File: config.mk
export PLATFORM = ihp-sg13g2
export DESIGN_NAME = box_view_scanner
export DESIGN_NICKNAME = d
export VERILOG_FILES = /design/src/rtl/mario_stage_pkg.sv /design/src/rtl/box_window_cmp.sv /design/src/rtl/box_view_scanner.sv
export SDC_FILE = /design/constraint.sdc
export NUM_CORES = 1
export LEC_CHECK = 0
export BUFFER_PORTS_ARGS = -buffer_cell sg13g2_buf_1
export CAP_MARGIN = 30
export CORE_AREA = 24 24 637 640
export DETAILED_ROUTE_END_ITERATION = 6
export DIE_AREA = 0 0 661 664
export MAX_ROUTING_LAYER = Metal4
export PLACE_DENSITY = 0.38
export RECOVER_POWER = 50
export SYNTH_ARGS = -nofsm -noshare
export SYNTH_HDL_FRONTEND = slang
export SYNTH_HIERARCHICAL = 1
export SYNTH_SLANG_ARGS = --single-unit
export TNS_END_PERCENT = 1
File: constraint.sdc
create_clock -name clk -period 3.7 [get_ports clk]
set_input_delay 0.925 -clock clk [delete_from_list [all_inputs] [get_ports clk]]
set_output_delay 0.925 -clock clk [all_outputs]
set_load 0.01 [all_outputs]
File: src/rtl/mario_stage_pkg.sv
// mario_stage_pkg: shared stage geometry, box types and flat box-list helpers
package mario_stage_pkg;
    localparam int COORD_W = 13;
    localparam int N_BOX   = 64;
    localparam int TILE_W  = 40;
    localparam int VIEW_W  = 640;
    typedef enum logic [1:0] {COIN, PILZ, BOX, STONE} box_state_t;
    function automatic logic [COORD_W-1:0] coord_at(
        input logic [COORD_W*N_BOX-1:0]   flat,
        input logic [$clog2(N_BOX)-1:0] i
    );
        return flat[i*COORD_W +: COORD_W];
    endfunction
endpackage

File: src/rtl/box_window_cmp.sv
// box_window_cmp: enable/visibility test and screen-x offset for one box slot
module box_window_cmp #(
    parameter int COORD_W = mario_stage_pkg::COORD_W,
    parameter int TILE_W  = mario_stage_pkg::TILE_W,
    parameter int VIEW_W  = mario_stage_pkg::VIEW_W
) (
    input  logic [COORD_W-1:0] bx,
    input  logic [COORD_W-1:0] by,
    input  logic [COORD_W-1:0] cam,
    input  logic               alive,
    output logic               visible,
    output logic [10:0]        sx
);
    logic [COORD_W:0] x_ext, c_ext;
    assign x_ext = {1'b0, bx};
    assign c_ext = {1'b0, cam};
    // the extra bit keeps both window edges from wrapping near the top of world space
    assign visible = alive && (bx != '0 || by != '0)
                  && (x_ext + (COORD_W+1)'(TILE_W) > c_ext)
                  && (x_ext < c_ext + (COORD_W+1)'(VIEW_W));
    assign sx = 11'(bx) - 11'(cam);
endmodule

File: src/rtl/box_view_scanner.sv
// box_view_scanner: per-frame viewport culler streaming visible box records
module box_view_scanner #(
    parameter int N_BOX   = mario_stage_pkg::N_BOX,
    parameter int COORD_W = mario_stage_pkg::COORD_W,
    parameter int TILE_W  = mario_stage_pkg::TILE_W,
    parameter int VIEW_W  = mario_stage_pkg::VIEW_W
) (
    input  logic                     clk,
    input  logic                     rst_n,
    input  logic                     frame_start,
    input  logic [COORD_W-1:0]       camera_x,
    input  logic [COORD_W*N_BOX-1:0] box_x,
    input  logic [COORD_W*N_BOX-1:0] box_y,
    input  logic [2*N_BOX-1:0]       box_state,
    input  logic [N_BOX-1:0]         box_alive,
    output logic                     obj_valid,
    input  logic                     obj_ready,
    output logic [5:0]               obj_idx,
    output logic [10:0]              obj_sx,
    output logic [COORD_W-1:0]       obj_y,
    output logic [1:0]               obj_state,
    output logic                     scan_busy,
    output logic                     scan_done,
    output logic [6:0]               vis_count,
    output logic                     overrun
);
    typedef enum logic [1:0] {IDLE, SCAN, EMIT, DONE} state_t;
    state_t             state;
    logic [COORD_W-1:0] cam, bx, by;
    logic [5:0]         idx;
    logic [6:0]         cnt;
    logic [10:0]        sx;
    logic               vis, last;

    assign bx        = mario_stage_pkg::coord_at(box_x, idx);
    assign by        = mario_stage_pkg::coord_at(box_y, idx);
    assign last      = idx == 6'(N_BOX-1);
    assign scan_busy = state != IDLE;

    box_window_cmp #(.COORD_W(COORD_W), .TILE_W(TILE_W), .VIEW_W(VIEW_W)) u_cmp (
        .bx(bx), .by(by), .cam(cam), .alive(box_alive[idx]), .visible(vis), .sx(sx)
    );

    // scan_done is raised on the way into DONE so it coincides with that state
    always_ff @(posedge clk or negedge rst_n) begin
        if (!rst_n) begin
            state     <= IDLE;
            cam       <= '0;
            idx       <= '0;
            cnt       <= '0;
            obj_valid <= 1'b0;
            obj_idx   <= '0;
            obj_sx    <= '0;
            obj_y     <= '0;
            obj_state <= '0;
            scan_done <= 1'b0;
            vis_count <= '0;
            overrun   <= 1'b0;
        end else begin
            scan_done <= 1'b0;
            if (frame_start && state != IDLE) overrun <= 1'b1;
            case (state)
                IDLE: if (frame_start) begin
                    cam   <= camera_x;
                    idx   <= '0;
                    cnt   <= '0;
                    state <= SCAN;
                end
                SCAN: if (vis) begin
                    obj_idx   <= idx;
                    obj_sx    <= sx;
                    obj_y     <= by;
                    obj_state <= box_state[2*idx +: 2];
                    obj_valid <= 1'b1;
                    state     <= EMIT;
                end else if (last) begin
                    state     <= DONE;
                    scan_done <= 1'b1;
                end else begin
                    idx <= idx + 1'b1;
                end
                EMIT: if (obj_ready) begin
                    obj_valid <= 1'b0;
                    cnt       <= cnt + 1'b1;
                    if (last) begin
                        state     <= DONE;
                        scan_done <= 1'b1;
                    end else begin
                        idx   <= idx + 1'b1;
                        state <= SCAN;
                    end
                end
                DONE: begin
                    vis_count <= cnt;
                    state     <= IDLE;
                end
                default: state <= IDLE;
            endcase
        end
    end
endmodule
# Word-level counts from Yosys, hierarchy flattened

Cells that the tools add are included.

Flip-flop bits (word level): 70
Latch bits: 0
Memory bits (writable): 0
Bits in read-only memories: 0
Input port bits: 1,873
Output and inout port bits: 43
Logic and storage cells: 74
Memories: 0

$add $sub $neg: 5
Multipliers: 1
Divide/modulo/power cells: 0
$lt $le $gt $ge: 3
Equal/unequal tests: 9
Shifts and indexed selects: 3
Multiplexer cells: 23
Bitwise operators: 0
Reductions and logical operators: 18

Operators by type and width:

| operator                 | number |
|---|---|
| $shiftx A832 B11 Y13     | 2 |
| $shiftx A128 B8 Y2       | 1 |
| $reduce_bool A13 Y1      | 2 |
| $mux W6                  | 4 |
| $pmux W6 S3              | 1 |
| $add A13 B10 Y14 const B | 1 |
| $add A13 B6 Y14 const B  | 1 |
| $gt A14 B13 Y1           | 1 |
| $lt A13 B14 Y1           | 1 |
| $mux W7                  | 2 |
| $pmux W7 S2              | 1 |
| $sub A11 B11 Y11         | 1 |
| $mul A6 B4 Y10 const B   | 1 |
| $mux W2                  | 5 |
| $reduce_and A3 Y1        | 3 |
| $pmux W2 S4              | 1 |
| $add A7 B1 Y7 const B    | 1 |
| $lt A6 B7 Y1 const B     | 1 |
| $add A6 B1 Y6 const B    | 1 |
| $bmux W1 S6              | 1 |
| $eq A6 B6 Y1 const B     | 1 |
| $mux W1                  | 6 |
| $ne A2 B2 Y1 const B     | 3 |
| $reduce_bool A2 Y1       | 3 |
| 11 further kinds         | 17 |

# Logic depth before layout (Yosys ltp)

Gate-level depths: netlist of the first run.

Depth after elaboration: 9
Mapped depth: 29
Gate-level depth less buffers: 20

# By module

Netlist of the first run, hierarchy kept.

By module, submodules not included:

| module           | instances | cells each | area each (µm²) | sequential area each (µm²) |
|---|---|---|---|---|
| box_view_scanner | 1         | 1,701      | 34,662.2        | 3,429.2 |
| box_window_cmp   | 1         | 210        | 2,044.8         | 0.0 |

# Least setup slack after synthesis of the first run

OpenSTA, ideal clock, no wires.

Path type: input to register
From: input box_x[690]
To: register idx[2]
Library setup time: 123 ps
Data arrival time: 3,313 ps
Data required time: 3,577 ps
Setup slack: 264 ps
Stages on the path: 22
Buffers on the path: 2
Cells stage by stage: mux4_1 > mux2_1 > o21ai_1 > inv_1 > a21oi_1 > a22oi_1 > nand2b_2 > a221oi_1 > nor4_2 > nor4_2 > o21ai_1 > nand2_1 > o21ai_1 > a221oi_1 > nand2b_1 > o21ai_1 > mux2_1 > buf_2 > o21ai_1 > buf_2 > or2_1 > o21ai_1

Cells in the longest elaborated chain, start to end: 8
Elaborated cells on any way between the ends: 11
Classes of those cells: add/sub: 1; order compare: 2; eq/ne: 1; shift: 1; reduce/logical: 6

Ends and longest elaborated chain:

| element                                                 | RTL line               | source |
|---|---|---|
| start, declared                                         | box_view_scanner.sv:12 | `input logic [COORD_W*N_BOX-1:0] box_x,` |
| $shiftx A832 B11 Y13 *                                  | mario_stage_pkg.sv:12  | `return flat[i*COORD_W +: COORD_W];` |
| via bx[1]                                               | box_view_scanner.sv:29 | `logic [COORD_W-1:0] cam, bx, by;` |
| branches (longest 4 deep; another with $add A13 B6 Y14) | -                      |  |
| $logic_and A1 B1 Y1 *                                   | box_window_cmp.sv:20   | `&& (x_ext < c_ext + (COORD_W+1)'(VIEW_W));` |
| via vis                                                 | box_view_scanner.sv:33 | `logic vis, last;` |
| $ne A2 B2 Y1 (no source line) *                         | -                      |  |
| $reduce_and A4 Y1 (no source line) *                    | -                      |  |
| end signal, assigned                                    | box_view_scanner.sv:80 | `idx <= idx + 1'b1;` |
| end signal, assigned                                    | box_view_scanner.sv:89 | `idx <= idx + 1'b1;` |
| end, declared                                           | box_view_scanner.sv:30 | `logic [5:0] idx;` |

Mark *: on every way through the listed nets, which the timed path passes.
A chain may end at the register's enable or synchronous reset.

# Worst setup path after layout of the first run

From: input box_x[118]
To: register idx[0]

The elaborated chain is that of the path after synthesis.

==> results of run 1 <==
## worst max-delay path: stages
cell and delay (ps):
buf_1 60, mux2_1 130, a21o_1 110, a22oi_1 230, buf_8 150, a221oi_1 90, a21oi_2 130, a22oi_1 170
nand2b_2 160, a221oi_1 140, buf_2 140, nor3_1 80, nor4_2 150, o21ai_1 130, buf_1 100, a21oi_2 60
o21ai_1 100, a221oi_1 220, buf_8 130, nand2b_1 90, o21ai_1 60, mux2_1 170, o21ai_1 70, buf_2 130
nand2_1 60, o21ai_1 50, buf_2 90
## cells by family (layout without fill, tap and decap cells)
| logic type | count (synthesis) | in the layout | synth area share, % |
|---|---|---|---|
| AO/OA/AOI/OAI | 469 | 469 | 13.8 |
| buffers and inverters | 281 | 2716 | 12.6 |
| flip-flops | 70 | 70 | 9.34 |
| XOR/XNOR | 23 | 23 | 0.909 |
| multiplexers | 638 | 638 | 53.0 |
| AND/OR/NAND/NOR | 430 | 430 | 10.5 |
| other | 0 | 72 | 0 |
## worst paths after layout
kind                                     start                    to  slack [ps]  cells past startpoint
setup reg to reg            idx[2]$_DFFE_PN0P_    idx[0]$_DFFE_PN0P_        -170                     29
hold / removal             overrun$_DFFE_PN0P_   overrun$_DFFE_PN0P_         280                      1
max in group asynchronous                rst_n  obj_y[0]$_DFFE_PN0P_        1940                      3
min in group asynchronous                rst_n   cam[12]$_DFFE_PN0P_        1200                      1
hold reg to reg            overrun$_DFFE_PN0P_   overrun$_DFFE_PN0P_         280                      1
setup / recovery                    box_x[118]    idx[0]$_DFFE_PN0P_        -300                     27
## area by class of cell
type                       count  area (sq um)
antenna                       72           392
sequential                    70          3430
fill                       27921        319000
timing repair buffer        2652         23000
inverter                      37           232
clock buffer                  17           771
clock inverter                10          54.4
multi-input combinational   1560         28800
## where the power goes
group          total [mW]  internal (mW)  switching (mW)
Clock                1.01          0.670           0.319
Sequential           1.61           1.42           0.191
Combinational        16.2           8.48            7.72
Total                18.8           10.6            8.22
## flip-flops by register name (all words and copies together), names as in the netlist
| name | count |
|---|---|
| scan_done | 1 |
| vis_count | 7 |
| cam | 13 |
| obj_valid | 1 |
| obj_y | 13 |
| obj_idx | 6 |
| overrun | 1 |
| obj_state | 2 |
| cnt | 7 |
| obj_sx | 11 |
| state | 2 |
| idx | 6 |
## per-stage QoR
step	worst slack (ps)	std cells	total power [mW]	hold WS, ps
after global placement	-957	4294	17.7	273
after detailed placement	-888	4294	17.7	279
after CTS	-247	4343	19.1	287
final	-301	4418	18.8	283
after floorplan	264	1911	11.0	288
after global routing	-542	4413	20.2	293
## Yosys cell counts (3+ instances only)
| cell | number | area, sq um |
|---|---|---|
| o21ai_1 | 125 | 1130 |
| dfrbpq_1 | 70 | 3430 |
| buf_4 | 57 | 827 |
| and2_1 | 38 | 345 |
| nor2b_1 | 29 | 263 |
| mux4_1 | 394 | 15000 |
| buf_16 | 14 | 635 |
| or2_1 | 12 | 109 |
| buf_2 | 47 | 426 |
| nand3_1 | 27 | 245 |
| nand2b_1 | 58 | 526 |
| a21oi_1 | 113 | 1030 |
| nor3_1 | 19 | 172 |
| or4_1 | 7 | 102 |
| inv_1 | 33 | 180 |
| xor2_1 | 7 | 102 |
| nand2_1 | 94 | 682 |
| a21o_1 | 53 | 673 |
| nor2_1 | 82 | 595 |
| buf_1 | 29 | 210 |
| nand4_1 | 11 | 120 |
| and3_1 | 23 | 292 |
| nor4_1 | 9 | 98.0 |
| or3_1 | 8 | 102 |
| inv_4 | 3 | 32.7 |
| a22oi_1 | 100 | 1080 |
| xnor2_1 | 16 | 232 |
| mux2_1 | 244 | 4430 |
| a221oi_1 | 77 | 1120 |
| and4_1 | 4 | 58.1 |
| buf_8 | 97 | 2290 |
## layout by cell type, fill, tap and decap left out, drive strengths merged, types with 47 or more instances in the layout
cell       netlist  layout
mux4           394     394
buf            244    2669
nand2b          60      60
antennanp        0      72
a21o            54      54
a21oi          113     113
a22oi          100     100
o21ai          125     125
nand2           94      94
inv             37      47
dfrbpq          70      70
a221oi          77      77
mux2           244     244
nor2            82      82
## per-layer routing
layer	GRT usage (%)	vias up	part of all wire [%]
Metal1	-	13220	-
Metal4	0.0980	0	1.7
Metal3	16.9	583	49
Metal2	21.5	14057	49
Metal5	-	-	0
## repair_timing
action,CTS,global route
endpoints found under the setup margin,42,42
pin swaps,39,13
gates resized for setup,52,17
setup buffers,23,3
==> reports/metrics.csv, run 1 <==
stage,metric,value,unit
status,status,"finished, violations left",
status,violations,"max-fanout violations, negative setup slack",
clock_tree,cts-hold-fix-buffers,0,
detailed_routing,via_count,27860,
global_routing,grt_pass1_vias,30856,
critical_path,crit_required,3810,ps
global_routing,grt_max_degree,17,
clock_tree,cts-root-buf,buf_16,
die,die_area,0.439,sq mm
synthesis,synth_area,0.0367,sq mm
synthesis,synthFlopType,dfrbpq_1,
clock_tree,h-tree-depth,4,
detailed_routing,drt.antenna.violating_nets,0,
critical_path,start_kind,input pin,
detailed_routing,wl_metal3,166000,microns
critical_path,worst_ep_arrival_time,4110,ps
detailed_routing,firstDrtPassIters,5,
detailed_routing,drc,0,
clock_tree,clkLatencyLatePin,230,ps
timing,period_share,108,%
timing,clock.fmax,0.250,GHz
run,max-cap-violations,0,
timing,drv_fanout,2,
timing,worstMarginPinSlew,757,ps
die,n_tap_cell,0,
die,fp-row-count,162,
finish,design_area,0.0566,sq mm
detailed_routing,wl_metal4,5710,microns
clock_tree,clkSinkCount,70,
placed_design,placed_area,0.0547,sq mm
timing,slew_viol_final,0,
power,power_density,332,mW/mm^2
placed_design,routabilityCongestion,0.848,
synthesis,yosys_warnings,4,
global_routing,grt-ovfl-total,0,
critical_path,crit_type,input pin to flip-flop,
synthesis,syn_inst,1911,
global_routing,antenna_found_initial,101,
global_routing,grt.total_usage,13.1,%
timing,rsz0062_at_grt,yes,
timing,fin_ws,-301,ps
clock_tree,clk_pin_slew,20,ps
placed_design,portBuffers,1915,
synthesis,synth_cell_type_count,38,
timing,hold_violations,0,
timing,tns,-8240,ps
detailed_routing,wl_metal2,168000,microns
timing,finalSetupViolations,39,
die,die_h,664,microns
die,core,0.375,sq mm
clock_tree,clock_path_buffers,2,
clock_tree,cts_tree,built,
die,pin_count,1916,
power,p_leak,20100,nW
finish,utilization,15.1,%
detailed_routing,avgRoutedWirePerCell,76.9,microns
finish,drive_gt1_share,10.1,%
global_routing,grt_pass1_wl,414000,microns
synthesis,ys_ff_latch,70,
placed_design,dp.final_hpwl,318000,microns
timing,worst_clock_skew,5.03,ps
power,vdd_drop_max,5630,uV
critical_path,endpoint_kind,flip-flop,
critical_path,critPathMaxFanout,4,
die,initial_core_util,9.78,%
finish,area_delta_synth_final,54.2,%
detailed_routing,via_per_inst,6.31,
detailed_routing,dr.first_iter.drc_count,1568,
synthesis,synthesis.nets,3784,
clock_tree,cts_inserted_buffers,17,
synthesis,seq_area_frac_synth,9.34,%
timing,period_needed,4000,ps
timing,slew_headroom,69.8,%
die,dieWidth,661,microns
detailed_routing,wirelength,340000,microns
synthesis,avgSynthCellArea,19.2,sq um
hold_path,hp-class,flip-flop to flip-flop,
finish,fin_nets,6211,
Power figures use the tool's default switching activity.
==> run 2: changes to the inputs <==
--- a/config.mk
+++ b/config.mk
@@ -7,9 +7,9 @@
 export LEC_CHECK = 0
 export BUFFER_PORTS_ARGS = -buffer_cell sg13g2_buf_1
 export CAP_MARGIN = 30
-export CORE_AREA = 24 24 637 640
+export CORE_AREA = 18 18 631 634
 export DETAILED_ROUTE_END_ITERATION = 6
-export DIE_AREA = 0 0 661 664
+export DIE_AREA = 0 0 649 652
 export MAX_ROUTING_LAYER = Metal4
 export PLACE_DENSITY = 0.38
 export RECOVER_POWER = 50
==> constraint.sdc (replaced) <==
create_clock -name clk -period 3.82 [get_ports clk]
set_input_delay 0.955 -clock clk [delete_from_list [all_inputs] [get_ports clk]]
set_output_delay 0.955 -clock clk [all_outputs]
set_load 0.005 [all_outputs]
==> run 2 against run 1 <==
The run still ends with max-fanout violations, negative setup slack unresolved. Largest cell class unchanged. Setup slack got worse by 7.9 ps. Power decreased by 9.4%. Wire length decreased by 2.8%. Critical path depth unchanged. Non-clock buffer count decreased by 106.
==> reports/metrics.csv, run 2 (synthesis results as in run 1) <==
stage,metric,value,unit,change
power,vdd_drop_max,6570,uV,was 5630 uV
die,core,0.375,sq mm,about the same
finish,utilization,14.5,%,was 15.1%
placed_design,dp.cells,4205,,"was 4,294"
clock_tree,cts_inserted_buffers,17,,unchanged
finish,final_common_cell,buf_1,,unchanged
detailed_routing,via_count,27720,,"was 27,860"
die,fp-row-count,162,,unchanged
critical_path,start_kind,input pin,,unchanged
finish,area_delta_synth_final,48.2,%,was 54.2%
die,dieWidth,649,microns,was 661 microns
timing,slew_headroom,71.3,%,was 69.8%
placed_design,portBuffers,1915,,unchanged
finish,multi_input_area,0.0287,sq mm,was 0.0288 sq mm
detailed_routing,drt.antenna.violating_nets,0,,unchanged
global_routing,grt_pass1_wl,403000,microns,"was 414,000 microns"
power,power,17.0,mW,was 18.8 mW
global_routing,grt-ovfl-total,0,,unchanged
timing,period_share,108,%,
timing,worst_clock_skew,6.93,ps,was 5.03 ps
timing,drv_fanout,1,,was 2
global_routing,grt.total_usage,13.2,%,was 13.1%
timing,clock.fmax,0.242,GHz,
critical_path,endpoint_kind,flip-flop,,unchanged
die,n_tap_cell,0,,unchanged
die,initial_core_util,9.79,%,was 9.78%
clock_tree,clock_path_buffers,2,,unchanged
critical_path,crit_required,3930,ps,was 3810 ps
placed_design,post-place-ws,-817,ps,was -888 ps
placed_design,placed_area,0.0528,sq mm,was 0.0547 sq mm
die,die_h,652,microns,was 664 microns
clock_tree,clkLatencyLatePin,230,ps,about the same
timing,rsz0062_at_grt,yes,,unchanged
run,max-cap-violations,0,,unchanged
timing,worstMarginPinSlew,721,ps,was 757 ps
timing,hold_ws,280,ps,was 283 ps
finish,fill_cells,27970,,"was 27,921"
placed_design,dp.final_hpwl,309000,microns,"was 318,000 microns"
finish,drive_gt1_share,7.88,%,was 10.1%
die,pin_count,1916,,unchanged
timing,period_needed,4130,ps,
timing,fin_ws,-309,ps,was -301 ps
detailed_routing,via_per_inst,6.40,,was 6.31
clock_tree,clkSinkCount,70,,unchanged
power,power_density,313,mW/mm^2,was 332 mW/mm^2
critical_path,path_common_cell,o21ai_1,,unchanged
detailed_routing,firstDrtPassIters,5,,unchanged
status,status,"finished, violations left",,unchanged
finish,final_cell_mix,"buf_1 (2,250), mux4_1 (394), mux2_1 (244)",,"was buf_1 (2,271), mux4_1 (394), mux2_1 (244)"
timing,hold_violations,0,,unchanged
hold_path,hp-class,flip-flop to flip-flop,,unchanged
critical_path,worst_ep_arrival_time,4240,ps,was 4110 ps
finish,fin_nets,6105,,"was 6,211"
critical_path,crit_type,input pin to flip-flop,,unchanged
finish,design_area,0.0544,sq mm,was 0.0566 sq mm
status,violations,"max-fanout violations, negative setup slack",,unchanged
critical_path,critPathMaxStageDelay,350,ps,was 230 ps
critical_path,worst-path-buf-inv,7,,unchanged
critical_path,slowest_stage,a221oi_1,,was a22oi_1
finish,top_regs,"cam (13), obj_y (13), obj_sx (11)",,unchanged
placed_design,routabilityCongestion,0.882,,was 0.848
clock_tree,h-tree-depth,4,,unchanged
global_routing,antenna_found_initial,127,,was 101
global_routing,grt_max_degree,17,,unchanged
finish,regArea,0.00343,sq mm,about the same
die,die_area,0.423,sq mm,was 0.439 sq mm
global_routing,grt_pass1_vias,30404,,"was 30,856"
timing,tns,-6230,ps,was -8240 ps
timing,slew_viol_final,0,,unchanged
finish,final_cell_count_no_fill,4330,,"was 4,418"
clock_tree,clk_pin_slew,20,ps,about the same
detailed_routing,drc,0,,unchanged
detailed_routing,wirelength,330000,microns,"was 340,000 microns"
power,p_leak,20200,nW,"was 20,100 nW"
detailed_routing,dr.first_iter.drc_count,1633,,"was 1,568"
timing,finalSetupViolations,40,,was 39
critical_path,critPathMaxFanout,4,,unchanged
critical_path,cpLargestDelayFamily,compound AO/OA/AOI/OAI gates,,unchanged
detailed_routing,avgRoutedWirePerCell,76.3,microns,was 76.9 microns
clock_tree,cts-hold-fix-buffers,0,,unchanged
clock_tree,cts_tree,built,,unchanged
clock_tree,cts-root-buf,buf_16,,unchanged
==> run 2: worst paths after layout <==
check / start / endpoint / slack (ps) / cells past startpoint
min in group asynchronous: rst_n / obj_sx[8]$_DFFE_PN0P_ / 1090 / 1
setup reg to reg: idx[2]$_DFFE_PN0P_ / idx[4]$_DFFE_PN0P_ / -240 / 27
max in group asynchronous: rst_n / obj_y[5]$_DFFE_PN0P_ / 1930 / 4
hold / removal: obj_idx[2]$_DFFE_PN0P_ / obj_idx[2]$_DFFE_PN0P_ / 280 / 2
setup / recovery: box_x[118] / idx[4]$_DFFE_PN0P_ / -310 / 27
hold reg to reg: obj_idx[2]$_DFFE_PN0P_ / obj_idx[2]$_DFFE_PN0P_ / 280 / 2
==> run 2: area by class of cell <==
cell class                 instances  share of cell area (%)
antenna                           90                   0.901
clock buffer                      17                    1.42
clock inverter                    10                   0.100
inverter                          37                   0.404
multi-input combinational       1560                    52.8
sequential                        70                    6.31
timing repair buffer            2546                    38.1
==> run 2: power breakdown <==
part	total [mW]	switching, mW	internal (mW)
Sequential	1.53	0.162	1.37
Combinational	14.5	7.18	7.36
Clock	0.976	0.307	0.649
==> run 2: worst reg2reg max path, delay by kind of cell (launching register included) <==
family,cells,stage delay [ps]
and+or+nand+nor,5,510
buffers and inverters,9,1390
AOI/OAI and AO/OA,10,1340
DFF,1,230
muxes,3,460
==> run 2: layer usage <==
layer,wire (microns),vias to the layer above,global-route usage [%]
Metal2,155000,13990,20.8
Metal4,7490,0,0.279
Metal3,167000,719,17.6
Metal1,-,13011,-
Metal5,0,-,-
==> run 2: repair_timing <==
item | in CTS | in global routing
setup endpoints to repair | 42 | 42
pin swaps | 14 | 13
gates resized for setup | 33 | 12
setup buffers | 7 | 2
hold endpoints to repair | 0 | 0
==> run 3: changes to the inputs <==
--- a/config.mk
+++ b/config.mk
@@ -7,11 +7,11 @@
 export LEC_CHECK = 0
 export BUFFER_PORTS_ARGS = -buffer_cell sg13g2_buf_1
 export CAP_MARGIN = 30
-export CORE_AREA = 18 18 631 634
+export CORE_AREA = 18 18 642 645
 export DETAILED_ROUTE_END_ITERATION = 6
-export DIE_AREA = 0 0 649 652
+export DIE_AREA = 0 0 660 663
 export MAX_ROUTING_LAYER = Metal4
-export PLACE_DENSITY = 0.38
+export PLACE_DENSITY = 0.37
 export RECOVER_POWER = 50
 export SYNTH_ARGS = -nofsm -noshare
 export SYNTH_HDL_FRONTEND = slang
==> run 3 against run 2 <==
Utilization is 0.52 points lower. Critical endpoint is now idx[3]$_DFFE_PN0P_. Sequential power hardly changed. Final area hardly changed. Power hardly changed. Final cell count is 0.58% lower. Via count is 0.49% lower. Non-clock buffer count is 12 lower. The flow still finishes with violations (max-fanout violations, negative setup slack).
==> reports/metrics.csv, run 3 (synthesis results as in run 1) <==
stage,metric,value,unit,change
status,status,"finished, violations left",,unchanged
critical_path,slowest_stage,o21ai_1,,was a221oi_1
detailed_routing,dr.first_iter.drc_count,1696,,"was 1,633"
power,p_leak,21100,nW,"was 20,200 nW"
clock_tree,cts-root-buf,buf_16,,unchanged
finish,final_cell_count_no_fill,4305,,"was 4,330"
clock_tree,cts-hold-fix-buffers,0,,unchanged
global_routing,grt-ovfl-total,0,,unchanged
placed_design,portBuffers,1915,,unchanged
timing,fin_ws,-122,ps,was -309 ps
die,core,0.389,sq mm,was 0.375 sq mm
clock_tree,clkLatencyLatePin,230,ps,about the same
status,violations,"max-fanout violations, negative setup slack",,unchanged
global_routing,antenna_found_initial,107,,was 127
run,max-cap-violations,0,,unchanged
power,power,17.0,mW,about the same
clock_tree,clkSinkCount,70,,unchanged
clock_tree,cts_inserted_buffers,17,,unchanged
critical_path,critPathMaxFanout,4,,unchanged
die,pin_count,1916,,unchanged
critical_path,endpoint_kind,flip-flop,,unchanged
timing,period_share,103,%,was 108%
finish,fill_cells,29113,,"was 27,970"
power,power_density,313,mW/mm^2,about the same
die,fp-row-count,165,,was 162
detailed_routing,firstDrtPassIters,5,,unchanged
placed_design,dp.cells,4196,,"was 4,205"
placed_design,post-place-ws,-674,ps,was -817 ps
die,die_h,663,microns,was 652 microns
critical_path,worst_ep_arrival_time,4050,ps,was 4240 ps
die,die_area,0.438,sq mm,was 0.423 sq mm
timing,finalSetupViolations,23,,was 40
timing,drv_fanout,3,,was 1
finish,final_common_cell,buf_1,,unchanged
finish,utilization,14.0,%,was 14.5%
finish,fin_nets,6093,,"was 6,105"
timing,slew_headroom,71.1,%,was 71.3%
global_routing,grt_pass1_wl,401000,microns,"was 403,000 microns"
die,dieWidth,660,microns,was 649 microns
timing,worst_clock_skew,9.78,ps,was 6.93 ps
detailed_routing,via_per_inst,6.41,,was 6.40
die,n_tap_cell,0,,unchanged
detailed_routing,drc,0,,unchanged
clock_tree,clk_pin_slew,30,ps,was 20 ps
timing,clock.fmax,0.254,GHz,was 0.242 GHz
timing,hold_violations,0,,unchanged
timing,rsz0062_at_grt,yes,,unchanged
timing,slew_viol_final,0,,unchanged
die,initial_core_util,9.44,%,was 9.79%
detailed_routing,via_count,27584,,"was 27,720"
placed_design,dp.final_hpwl,307000,microns,"was 309,000 microns"
power,vdd_drop_max,4920,uV,was 6570 uV
detailed_routing,drt.antenna.violating_nets,0,,unchanged
detailed_routing,avgRoutedWirePerCell,76.2,microns,was 76.3 microns
placed_design,routabilityCongestion,0.849,,was 0.882
clock_tree,clock_path_buffers,2,,unchanged
global_routing,grt.total_usage,12.7,%,was 13.2%
finish,drive_gt1_share,7.99,%,was 7.88%
timing,worstMarginPinSlew,725,ps,was 721 ps
critical_path,crit_type,input pin to flip-flop,,unchanged
detailed_routing,wirelength,328000,microns,"was 330,000 microns"
global_routing,grt_pass1_vias,30397,,"was 30,404"
finish,top_regs,"cam (13), obj_y (13), obj_sx (11)",,unchanged
clock_tree,cts_tree,built,,unchanged
hold_path,hp-class,flip-flop to flip-flop,,unchanged
clock_tree,h-tree-depth,4,,unchanged
critical_path,critPathMaxStageDelay,350,ps,about the same
finish,area_delta_synth_final,48.2,%,about the same
critical_path,crit_required,3930,ps,about the same
critical_path,path_common_cell,o21ai_1,,unchanged
timing,tns,-723,ps,was -6230 ps
global_routing,grt_max_degree,17,,unchanged
critical_path,start_kind,input pin,,unchanged
timing,period_needed,3940,ps,was 4130 ps
finish,final_cell_mix,"buf_1 (2,238), mux4_1 (394), mux2_1 (243)",,"was buf_1 (2,250), mux4_1 (394), mux2_1 (244)"
[run 3: cell types whose count changed in the layout (fill, tap and decap cells not counted), moves of 3 or more]
cell	change
buf_16	+3
buf_2	+5
nor4_1	-3
antennanp	-13
nor4_2	+3
buf_8	+6
buf_1	-12
buf_4	-14
[run 3: path summary, 6_finish.rpt]
kind | start | endpoint | slack [ps] | cells after the start
worst max-delay path | box_x[378] | idx[3]$_DFFE_PN0P_ | -120 | 25
worst min-delay path | obj_idx[2]$_DFFE_PN0P_ | obj_idx[2]$_DFFE_PN0P_ | 280 | 2
worst max register to register | idx[2]$_DFFE_PN0P_ | idx[5]$_DFFE_PN0P_ | -10 | 21
worst min register to register | obj_idx[2]$_DFFE_PN0P_ | obj_idx[2]$_DFFE_PN0P_ | 280 | 2
max in group asynchronous | rst_n | cam[1]$_DFFE_PN0P_ | 1930 | 4
min in group asynchronous | rst_n | obj_idx[1]$_DFFE_PN0P_ | 1180 | 1
[run 3: layout make-up]
class	count	area [sq um]	share of cell area, %
multi-input cells	1560	28700	52.8
flip-flops and latches	70	3430	6.31
inverters	37	220	0.404
repair buffers	2534	20800	38.2
diodes	77	419	0.771
clock inverters	10	54.4	0.100
clock buffers	17	771	1.42
[run 3: stage by stage]
stage                     cell area (sq um)  hold slack, ps
after floorplan                       36700             270
after global placement                53000             272
after detailed placement              53000             276
after CTS                             53900             283
after global routing                  54400             295
final                                 54400             278
[run 3: metal layers]
metal   GRT usage, %  vias to the layer above  wire [microns]
Metal4         0.160                        0            6730
Metal1             -                    12984               -
Metal3          16.9                      669          166000
Metal2          20.1                    13931          156000
Metal5             -                        -               0
[run 3: worst max-delay path, delay by kind of cell]
kind	cells	cell delay, ps
multiplexers	2	360
AO/OA/AOI/OAI	14	1670
AND/OR/NAND/NOR	3	320
buffers and inverters	6	750
[run 3: timing repair]
item,4_1_cts,5_1_grt
setup buffers,5,1
gates cloned,0,0
gates resized for setup,12,12
pin swaps,7,5
setup endpoints to repair,39,41
[run 3: report_power, final]
| group | total [mW] | switching, mW | internal (mW) |
|---|---|---|---|
| Sequential | 1.53 | 0.158 | 1.37 |
| Clock | 0.965 | 0.296 | 0.649 |
| Combinational | 14.6 | 7.20 | 7.35 |
| Total | 17.0 | 7.66 | 9.37 |
